--- config.mk ---
export PLATFORM = ihp-sg13g2
export DESIGN_NAME = index_pulse_gen
export DESIGN_NICKNAME = d
export VERILOG_FILES = /design/src/rtl/index_gen_pkg.sv /design/src/rtl/index_jitter_lfsr.sv /design/src/rtl/index_pulse_gen.sv
export SDC_FILE = /design/constraint.sdc
export NUM_CORES = 1
export LEC_CHECK = 0
export BUFFER_PORTS_ARGS = -buffer_cell sg13g2_buf_4
export CAP_MARGIN = 0
export CORE_AREA = 17 17 262 265
export DETAILED_ROUTE_END_ITERATION = 8
export DIE_AREA = 0 0 279 282
export GPL_ROUTABILITY_DRIVEN = 0
export SYNTH_ARGS = -nofsm -noshare
export SYNTH_HDL_FRONTEND = slang
export SYNTH_HIERARCHICAL = 1
export SYNTH_SLANG_ARGS = --single-unit
--- constraint.sdc ---
create_clock -name clk -period 11.2 [get_ports clk]
set_input_delay 2.24 -clock clk [delete_from_list [all_inputs] [get_ports clk]]
set_output_delay 2.24 -clock clk [all_outputs]
set_load 0.02 [all_outputs]
--- src/rtl/index_gen_pkg.sv ---
// Shared widths, state encoding, rotation-rate presets and config validity check
// for the INDEX pulse generator.
package index_gen_pkg;

    localparam int PERIOD_W = 27;
    localparam int WIDTH_W  = 24;
    localparam int REV_W    = 16;
    localparam int LFSR_W   = 16;

    localparam logic [LFSR_W-1:0] LFSR_TAPS = 16'hB400;

    localparam logic [PERIOD_W-1:0] FLOPPY_300_PERIOD   = 27'd60_000_000;
    localparam logic [PERIOD_W-1:0] FLOPPY_360_PERIOD   = 27'd50_000_000;
    localparam logic [PERIOD_W-1:0] HDD_3600_PERIOD     = 27'd5_000_000;
    localparam logic [PERIOD_W-1:0] HDD_3000_PERIOD     = 27'd6_000_000;
    localparam logic [WIDTH_W-1:0]  DEFAULT_INDEX_WIDTH = 24'd600_000;

    typedef enum logic [1:0] {
        ST_OFF   = 2'd0,
        ST_PULSE = 2'd1,
        ST_GAP   = 2'd2
    } gen_state_t;

    function automatic logic cfg_valid(input logic [PERIOD_W-1:0] period,
                                       input logic [WIDTH_W-1:0]  width);
        return (width != '0) && (period >= PERIOD_W'(2)) && (PERIOD_W'(width) < period);
    endfunction

endpackage

--- src/rtl/index_jitter_lfsr.sv ---
// 16-bit Galois LFSR that advances once per step strobe; feeds the INDEX period jitter.
module index_jitter_lfsr
    import index_gen_pkg::*;
#(
    parameter logic [LFSR_W-1:0] SEED = 16'hACE1
) (
    input  logic              clk,
    input  logic              reset,
    input  logic              step,
    output logic [LFSR_W-1:0] lfsr
);

    always_ff @(posedge clk or posedge reset) begin
        if (reset) begin
            lfsr <= SEED;
        end else if (step) begin
            lfsr <= {1'b0, lfsr[LFSR_W-1:1]} ^ (lfsr[0] ? LFSR_TAPS : '0);
        end
    end

endmodule

--- src/rtl/index_pulse_gen.sv ---
// Periodic INDEX pulse generator with double-buffered period/width applied on
// revolution boundaries. Optional period jitter under INDEX_GEN_JITTER_EN.
module index_pulse_gen
    import index_gen_pkg::*;
#(
    parameter int                JITTER_MAX = 255,
    parameter logic [LFSR_W-1:0] LFSR_SEED  = 16'hACE1
) (
    input  logic                clk,
    input  logic                reset,
    input  logic                gen_enable,
    input  logic [PERIOD_W-1:0] period_cfg,
    input  logic [WIDTH_W-1:0]  width_cfg,
    input  logic                cfg_update,
    output logic                index_out,
    output logic                active,
    output logic [REV_W-1:0]    rev_count,
    output logic                cfg_error
);

    gen_state_t          state, state_next;
    logic [PERIOD_W-1:0] shadow_period, act_period, phase_cnt, reload_period;
    logic [WIDTH_W-1:0]  shadow_width, act_width, reload_width;
    logic [PERIOD_W:0]   period_eff;
    logic                pending, boundary_d;
    logic                shadow_ok, reload_ok, pulse_end, boundary, reload;

    // Elaboration-time guard: a zero seed would lock the LFSR.
    if (LFSR_SEED == '0 || JITTER_MAX < 0) begin : g_bad_param
        localparam int BAD_PARAM = 1;
    end

    assign shadow_ok     = cfg_valid(shadow_period, shadow_width);
    assign reload_period = cfg_update ? period_cfg : shadow_period;
    assign reload_width  = cfg_update ? width_cfg  : shadow_width;
    assign reload_ok     = cfg_valid(reload_period, reload_width);
    assign pulse_end     = (phase_cnt == PERIOD_W'(act_width) - PERIOD_W'(1));
    assign boundary      = (state == ST_GAP) && gen_enable
                        && ({1'b0, phase_cnt} == period_eff - (PERIOD_W+1)'(1));
    assign reload        = boundary && (pending || cfg_update);

`ifdef INDEX_GEN_JITTER_EN
    logic [LFSR_W-1:0] lfsr;
    int                jit, eff;

    index_jitter_lfsr #(.SEED(LFSR_SEED)) u_lfsr (
        .clk   (clk),
        .reset (reset),
        .step  (boundary),
        .lfsr  (lfsr)
    );

    // Jitter only stretches/shrinks the gap; the pulse always fits with one gap clock.
    always_comb begin
        jit = int'($signed(lfsr));
        if (jit > JITTER_MAX) begin
            jit = JITTER_MAX;
        end else if (jit < -JITTER_MAX) begin
            jit = -JITTER_MAX;
        end
        eff = int'(act_period) + jit;
        if (eff < int'(act_width) + 1) begin
            eff = int'(act_width) + 1;
        end
        if (eff > (1 << PERIOD_W)) begin
            eff = 1 << PERIOD_W;
        end
        period_eff = (PERIOD_W+1)'(eff);
    end
`else
    assign period_eff = {1'b0, act_period};
`endif

    always_comb begin
        state_next = state;
        case (state)
            ST_OFF: begin
                if (gen_enable && shadow_ok) state_next = ST_PULSE;
            end
            ST_PULSE: begin
                if (!gen_enable)    state_next = ST_OFF;
                else if (pulse_end) state_next = ST_GAP;
            end
            ST_GAP: begin
                if (!gen_enable)   state_next = ST_OFF;
                else if (boundary) state_next = ST_PULSE;
            end
            default: state_next = ST_OFF;
        endcase
    end

    always_ff @(posedge clk or posedge reset) begin
        if (reset) begin
            state         <= ST_OFF;
            index_out     <= 1'b0;
            active        <= 1'b0;
            rev_count     <= '0;
            cfg_error     <= 1'b0;
            shadow_period <= '0;
            shadow_width  <= '0;
            act_period    <= '0;
            act_width     <= '0;
            phase_cnt     <= '0;
            pending       <= 1'b0;
            boundary_d    <= 1'b0;
        end else begin
            state      <= state_next;
            // Outputs trail the state by one clock; dropping enable kills them at once.
            index_out  <= (state == ST_PULSE) && gen_enable;
            active     <= (state != ST_OFF) && gen_enable;
            boundary_d <= boundary;
            if (boundary_d) rev_count <= rev_count + REV_W'(1);

            if (cfg_update) begin
                shadow_period <= period_cfg;
                shadow_width  <= width_cfg;
            end

            if (state == ST_OFF || boundary) pending <= 1'b0;
            else if (cfg_update)             pending <= 1'b1;

            if (state == ST_OFF || !gen_enable || boundary) phase_cnt <= '0;
            else                                           phase_cnt <= phase_cnt + PERIOD_W'(1);

            if (state == ST_OFF) begin
                if (gen_enable) begin
                    if (shadow_ok) begin
                        act_period <= shadow_period;
                        act_width  <= shadow_width;
                    end else begin
                        cfg_error <= 1'b1;
                    end
                end
            end else if (!gen_enable) begin
                cfg_error <= 1'b0;
            end else if (reload) begin
                if (reload_ok) begin
                    act_period <= reload_period;
                    act_width  <= reload_width;
                    cfg_error  <= 1'b0;
                end else begin
                    cfg_error <= 1'b1;
                end
            end
        end
    end

endmodule

==> results of run 1 <==
## layer usage
layer	share of wire [%]	track usage, %	vias up
Metal1	-	-	5246
Metal2	50	17.9	4782
Metal3	45	11.9	380
Metal4	5.6	0.312	2
Metal5	0.034	0	-
## synth_stat cells
library cell,n,share of area [%]
nor3_1,125,5.5
or4_1,10,0.70
buf_2,11,0.48
nor2_1,89,3.1
xnor2_1,50,3.5
nand2_1,107,3.8
nor2b_1,38,1.7
a21o_1,7,0.43
and4_1,12,0.84
mux2_1,81,7.1
or3_1,6,0.37
buf_1,90,3.2
buf_16,5,1.1
a221oi_1,15,1.1
xor2_1,46,3.2
nand3b_1,70,4.3
dfrbpq_1,152,36
buf_4,3,0.21
or2_1,13,0.57
inv_1,59,1.6
a21oi_1,97,4.3
nand3_1,27,1.2
o21ai_1,59,2.6
nor4_1,48,2.5
nand2b_1,35,1.5
nand4_1,29,1.5
and2_1,26,1.1
a22oi_1,19,1.0
buf_8,19,2.2
nand2_2,51,2.7
nor4_2,2,0.21
and3_1,9,0.55
## final timing paths
path / end / cells after the start / slack [ns]
max: act_width[2] / 16 / 6.61
min: rev_count[15] / 1 / 0.28
max reg2reg: phase_cnt[5] / 12 / 7.85
min reg2reg: rev_count[15] / 1 / 0.28
max in group asynchronous: rev_count[3] / 7 / 7.84
min in group asynchronous: shadow_period[20] / 2 / 2.22
## cell families (layout without fill, tap and decap cells)
family          count (synthesis)  count (layout)  share of synthesized area [%]
compound gates                197             197                           9.32
xor+xnor                       96              96                           6.74
buf+inv                       187             304                           8.67
flops                         152             152                           36.0
mux                            81              81                           7.11
simple gates                  697             697                           32.2
## worst max-delay path: stages
cell      delay, ns
buf_4          0.09
buf_1          0.20
buf_1          0.24
buf_1          0.23
and2_1         0.14
a22oi_1        0.11
nor2b_1        0.11
o21ai_1        0.13
a221oi_1       0.13
o21ai_1        0.30
or4_1          0.22
buf_1          0.16
buf_1          0.16
buf_1          0.18
nand3b_1       0.14
nand2_2        0.04
## area by class of cell
| cell class | count | share of cell area [%] |
|---|---|---|
| timing repair buffer | 188 | 8.36 |
| multi-input combinational | 1071 | 50.5 |
| sequential | 152 | 32.9 |
| inverter | 59 | 1.42 |
| clock buffer | 49 | 6.64 |
| clock inverter | 8 | 0.192 |
## report_power, final
| group | internal, mW | switching (mW) | total [mW] |
|---|---|---|---|
| sequential | 0.851 | 0.0796 | 0.930 |
| clock | 0.425 | 0.193 | 0.620 |
| combinational | 0.194 | 0.226 | 0.420 |
| total | 1.47 | 0.498 | 1.97 |
## sequential cells by signal, summed over array words and instances, names as in the netlist
signal and flops:
act_period 27, phase_cnt 27, shadow_period 27, act_width 24
shadow_width 24, rev_count 16, state 2, active 1
boundary_d 1, cfg_error 1, index_out 1, pending 1
==> summary.txt, run 1 <==
Placement
  – Detailed placer's ending HPWL: 35.3 mm
  – Placed Area: ~0.021 mm^2
  – Place WS: 6.27 ns
  – Port Buffer Count: 73
  – Placed Cells: 1470

STA
  – Setup TNS Final: 0 ns
  – Post-layout min period: ~4.6 ns
  – Worst relative slew slack: around 75%
  – Setup Skew: 0.00993 ns
  – Worst-Margin Slew: approximately 0.62 ns
  – Final Hold Slack: 0.280 ns
  – Setup Viol. Count Final: 0
  – Max-fanout violation count: 1
  – Fin. max-slew vios: 0
  – Max Fclk: ~0.22 GHz
  – Final Cycle Share: 40.9%
  – Final hold viol count: 0
  – RSZ-0062 raised after global routing: false
  – Setup WS post-layout: ~6.6 ns

Outcome
  – Outcome: finished with violations
  – Violated checks: fanout limit

Power
  – Worst ir drop on vdd: ~4200 uV
  – Pwr Total: between 1.5 and 2 mW
  – Leak pwr: 2470 nW
  – Pwr dens: 87.0 mW/mm^2

Logic synthesis
  – Mapped cell area: 0.0207 mm^2
  – Yosys cell types: 32
  – Post-Syn Instances: 1410
  – YS warnings: 3
  – Yosys reg bits: approximately 150
  – Register area share after synthesis: 36.0%
  – Mean Syn Cell Area: between 10 and 15 um^2
  – Syn nets: 1465

Critical path
  – Req. time, crit path: 11.45 ns
  – Crit path max fanout: 8
  – CP startpoint: cfg_update
  – Crit path capture type: flip-flop
  – CP Class: input pin to flip-flop
  – CP Launch Type: input pin
  – RR Startpoint: act_period[0]
  – WP data arrival: 4.84 ns

Clocking
  – Root Driver: buf_8
  – Skew-Pair Late Insertion Delay: 0.38 ns
  – Post-CTS setup buffers: 0
  – Worst-case clock buffer depth: 3
  – Clock-pin slew on the worst setup and hold paths: 0.03 ns
  – CTS tree: done
  – Clock Sinks: ~150
  – CTS Hold Bufs: 0
  – Post-CTS resize count: 0
  – CTS Buf Count: 49
  – # H-tree levels: 5

GRT
  – Tot GR Track Use: 7.39%
  – Total gr overflow: 0
  – First-pass GRT wire length: 69.3 mm
  – Vias in the first global route: 10381
  – Antenna violations before repair: 0
  – Largest net degree at the start of global routing: 17

Die
  – Row Count: between 60 and 70
  – Die Span Y: 282 um
  – DIE WIDTH: 279 um
  – Die area: just under 0.08 mm^2
  – Initial Util: 34.5%
  – Core Region: 0.0600 mm^2
  – Num ports: 74
  – # Taps: 0

Cells and area
  – Most frequent cells in the layout: 152 x dfrbpq_1, 125 x nor3_1, 115 x buf_1, 107 x nand2_1, 97 x a21oi_1
  – Diode count: 0
  – Util after Layout: a little under two fifths
  – Area Growth Syn to Fin: 9.53%
  – Multi-input gate area: 0.0114 mm^2
  – Layout cell share with drive strength beyond 1: 11.5%
  – Commonest non-fill, non-tap cell in the layout: dfrbpq_1
  – Final Cell Area: 0.0227 mm^2
  – Nets: 1576
  – Register Area: 0.00745 mm^2
  – Filler cells: 3781
  – Finished Layout Cells: 1527

Routing
  – Pre-antenna DRT Iters: 4
  – Metal4 WL: roughly 2.4 mm
  – Vias/cell: between 6 and 7
  – Drt initial violations: 767
  – Metal3 wire length: about 20 mm
  – DRC Markers: 0
  – DRT Metal2 WL: 21.9 mm
  – Avg WL per Cell: 28.9 um
  – Drt total wl: ~44 mm
  – Post-route ant nets: 0
  – Vias: about 10000

Hold path
  – Class of the worst hold path: flip-flop to flip-flop
  – HP Start: rev_count[15]

Job
  – # Max-Cap Violations: 0
Note: power is estimated with default switching activity, not from simulation.
==> run 2: changes to the inputs <==
==> constraint.sdc (replaced) <==
create_clock -name clk -period 4.05 [get_ports clk]
set_input_delay 0.81 -clock clk [delete_from_list [all_inputs] [get_ports clk]]
set_output_delay 0.81 -clock clk [all_outputs]
set_load 0.02 [all_outputs]
==> run 2 against run 1 <==
The flow still finishes with violations (fanout limit). Register-to-register slack got worse by 7.0 ns. Combinational power increased to 2.8 times the previous value. Flip-flop and latch count unchanged. Sequential share of layout area decreased by 0.060 points. Critical path type is now flip-flop to flip-flop. Cell area increased by 0.18%. Global-route usage increased by 0.095 points.
==> summary.txt, run 2 (synthesized netlist as in run 1, its figures left out) <==
Critical path
  – Crit path capture type: flip-flop
  – Reg-to-Reg End: phase_cnt[3]
  – Crit path max fanout: 8
  – CP peak stage delay: 0.47 ns
  – CP top delay family: simple AND/OR/NAND/NOR gates
  – Bufs and invs on worst path: 2
  – CP cell instances: nor4_2 > nand4_1 > nor4_2 > xnor2_1 > nand4_1 > nor4_1 > a21oi_1 > o21ai_1 > buf_2 > buf_1 > nor2_1
  – Reg2Reg Depth: 11
  – CP Class: flip-flop to flip-flop
  – CP Launch Type: flip-flop
  – Slowest stage cell, crit path: nand4_1
  – RR Startpoint: act_period[0]
  – Req. time, crit path: 4.30 ns
  – WP data arrival: 3.40 ns
  – Reg2Reg Setup Slack: between 0.8 and 0.9 ns

Hold path
  – Hold Crit Depth: 1
  – Class of the worst hold path: flip-flop to flip-flop
  – HP Start: rev_count[15]
  – Worst hold endpoint: rev_count[15]

Power
  – Switch Pwr: 1.39 mW
  – Internal power: roughly 4 mW
  – Worst ir drop on vdd: roughly 3600 uV
  – Part of the power in the clock network: 31.4%
  – Leak pwr: about 2500 nW
  – Pwr dens: 241 mW/mm^2
  – Switching Share: 25.5%
  – Comb power frac: 21.4%
  – Sequential power share: 47.2%

Clocking
  – Skew-Pair Late Insertion Delay: 0.37 ns
  – Worst-case clock buffer depth: 3
  – Root Driver: buf_8
  – CTS tree: done
  – CTS Hold Bufs: 0
  – Clock Sinks: 152
  – Post-CTS resize count: 0
  – Clock-pin slew on the worst setup and hold paths: ~0.020 ns
  – CTS Buf Count: 49
  – # H-tree levels: 5
  – Post-CTS setup buffers: 0

Routing
  – Vias: 10554
  – DRT Metal2 WL: 22.0 mm
  – Avg WL per Cell: 29.3 um
  – DRC Markers: 0
  – Metal4 WL: ~3.0 mm
  – Metal3 wire length: 19.8 mm
  – Pre-antenna DRT Iters: 4
  – Drt total wl: 44.8 mm
  – Vias/cell: 6.89
  – Drt initial violations: 876
  – Post-route ant nets: 0

Cells and area
  – Area Growth Syn to Fin: 9.73%
  – Largest registers: act_period x27, phase_cnt x27, shadow_period x27
  – Nets: 1580
  – Util after Layout: a little under two fifths
  – Commonest non-fill, non-tap cell in the layout: dfrbpq_1
  – Filler cells: 3806
  – Most frequent cells in the layout: 152 x dfrbpq_1, 125 x nor3_1, 115 x buf_1, 107 x nand2_1, 97 x a21oi_1
  – Layout cell share with drive strength beyond 1: 11.7%
  – Diode count: 0

STA
  – Max Fclk: 0.317 GHz
  – Final hold viol count: 0
  – Fin. max-slew vios: 0
  – Setup Viol. Count Final: 0
  – RSZ-0062 raised after global routing: false
  – Worst relative slew slack: 76.6%
  – Setup Skew: 0.00571 ns
  – Post-layout min period: 3.16 ns
  – Final Cycle Share: around 80%
  – Max-fanout violation count: 1
  – Setup TNS Final: 0 ns
  – Worst-Margin Slew: 0.587 ns

Die
  – Initial Util: 34.5%
  – DIE WIDTH: 279 um
  – Die area: 0.0787 mm^2
  – # Taps: 0
  – Row Count: 65
  – Die Span Y: between 200 and 300 um
  – Core Region: 0.0600 mm^2
  – Num ports: 74

Placement
  – Port Buffer Count: 73
  – Detailed placer's ending HPWL: around 36 mm

GRT
  – Largest net degree at the start of global routing: 17
  – Total gr overflow: 0
  – Antenna violations before repair: 0
  – Vias in the first global route: roughly 11000
  – First-pass GRT wire length: 70.2 mm
  – Tot GR Track Use: 7.49%

Outcome
  – Violated checks: fanout limit
  – Outcome: finished with violations

Job
  – # Max-Cap Violations: 0
[run 2: changes by cell type in the layout (fill, tap and decap cells not counted), sizes merged]
cell  change
buf       +4
[run 2: worst max path at each step]
stage | start | to | slack [ns] | cells after the start
2_1_floorplan | reset | act_period[0] | 0.44 | 1
3_3_place_gp | cfg_update | act_width[2] | 0.79 | 14
3_5_place_dp | cfg_update | act_period[2] | 0.71 | 15
4_1_cts | act_period[0] | phase_cnt[5] | 0.95 | 11
5_1_grt | act_period[0] | phase_cnt[5] | 0.60 | 11
6_report | act_period[0] | phase_cnt[3] | 0.89 | 11
[run 2: final cells by class]
cell class	count	area (um^2)	area share [%]
Clock inverter	8	43.5	0.192
Multi-Input combinational cell	1071	11400	50.4
Timing Repair Buffer	192	1940	8.53
Sequential cell	152	7450	32.8
Inverter	59	321	1.41
Clock buffer	49	1500	6.63
[run 2: power groups by stage]
stage / Clock (mW) / Combinational [mW] / Sequential (mW)
after CTS: 1.73 / 1.16 / 2.58
after floorplan: 0 / 1.01 / 2.50
after global placement: 0 / 1.12 / 2.58
after global routing: 1.81 / 1.30 / 2.61
final: 1.71 / 1.17 / 2.58
after detailed placement: 0 / 1.15 / 2.59
[run 2: worst register-to-register path: cells and delay by family, from the launching register on]
family	cells	stage delay (ns)
AO/OA/AOI/OAI	2	0.52
flip-flops	1	0.22
buffers and inverters	2	0.42
AND/OR/NAND/NOR	6	1.64
XOR/XNOR	1	0.24
[run 2: per-stage QoR]
step	power (mW)	setup WS, ns	std cells	area, um^2	hold slack (ns)
final	5.46	0.892	1531	22700	0.281
after global routing	5.71	0.596	1531	22700	0.293
after CTS	5.47	0.946	1531	22700	0.284
after detailed placement	3.74	0.710	1474	21100	0.277
after global placement	3.71	0.789	1474	21100	0.275
after floorplan	3.51	0.443	1410	20700	0.264
[run 2: routing by layer]
metal | global-route usage, % | share of wire [%] | vias to the layer above
Metal1 | - | - | 5235
Metal2 | 17.9 | 49 | 4892
Metal3 | 12.1 | 44 | 419
Metal4 | 0.580 | 6.6 | 8
Metal5 | 0 | 0.10 | -
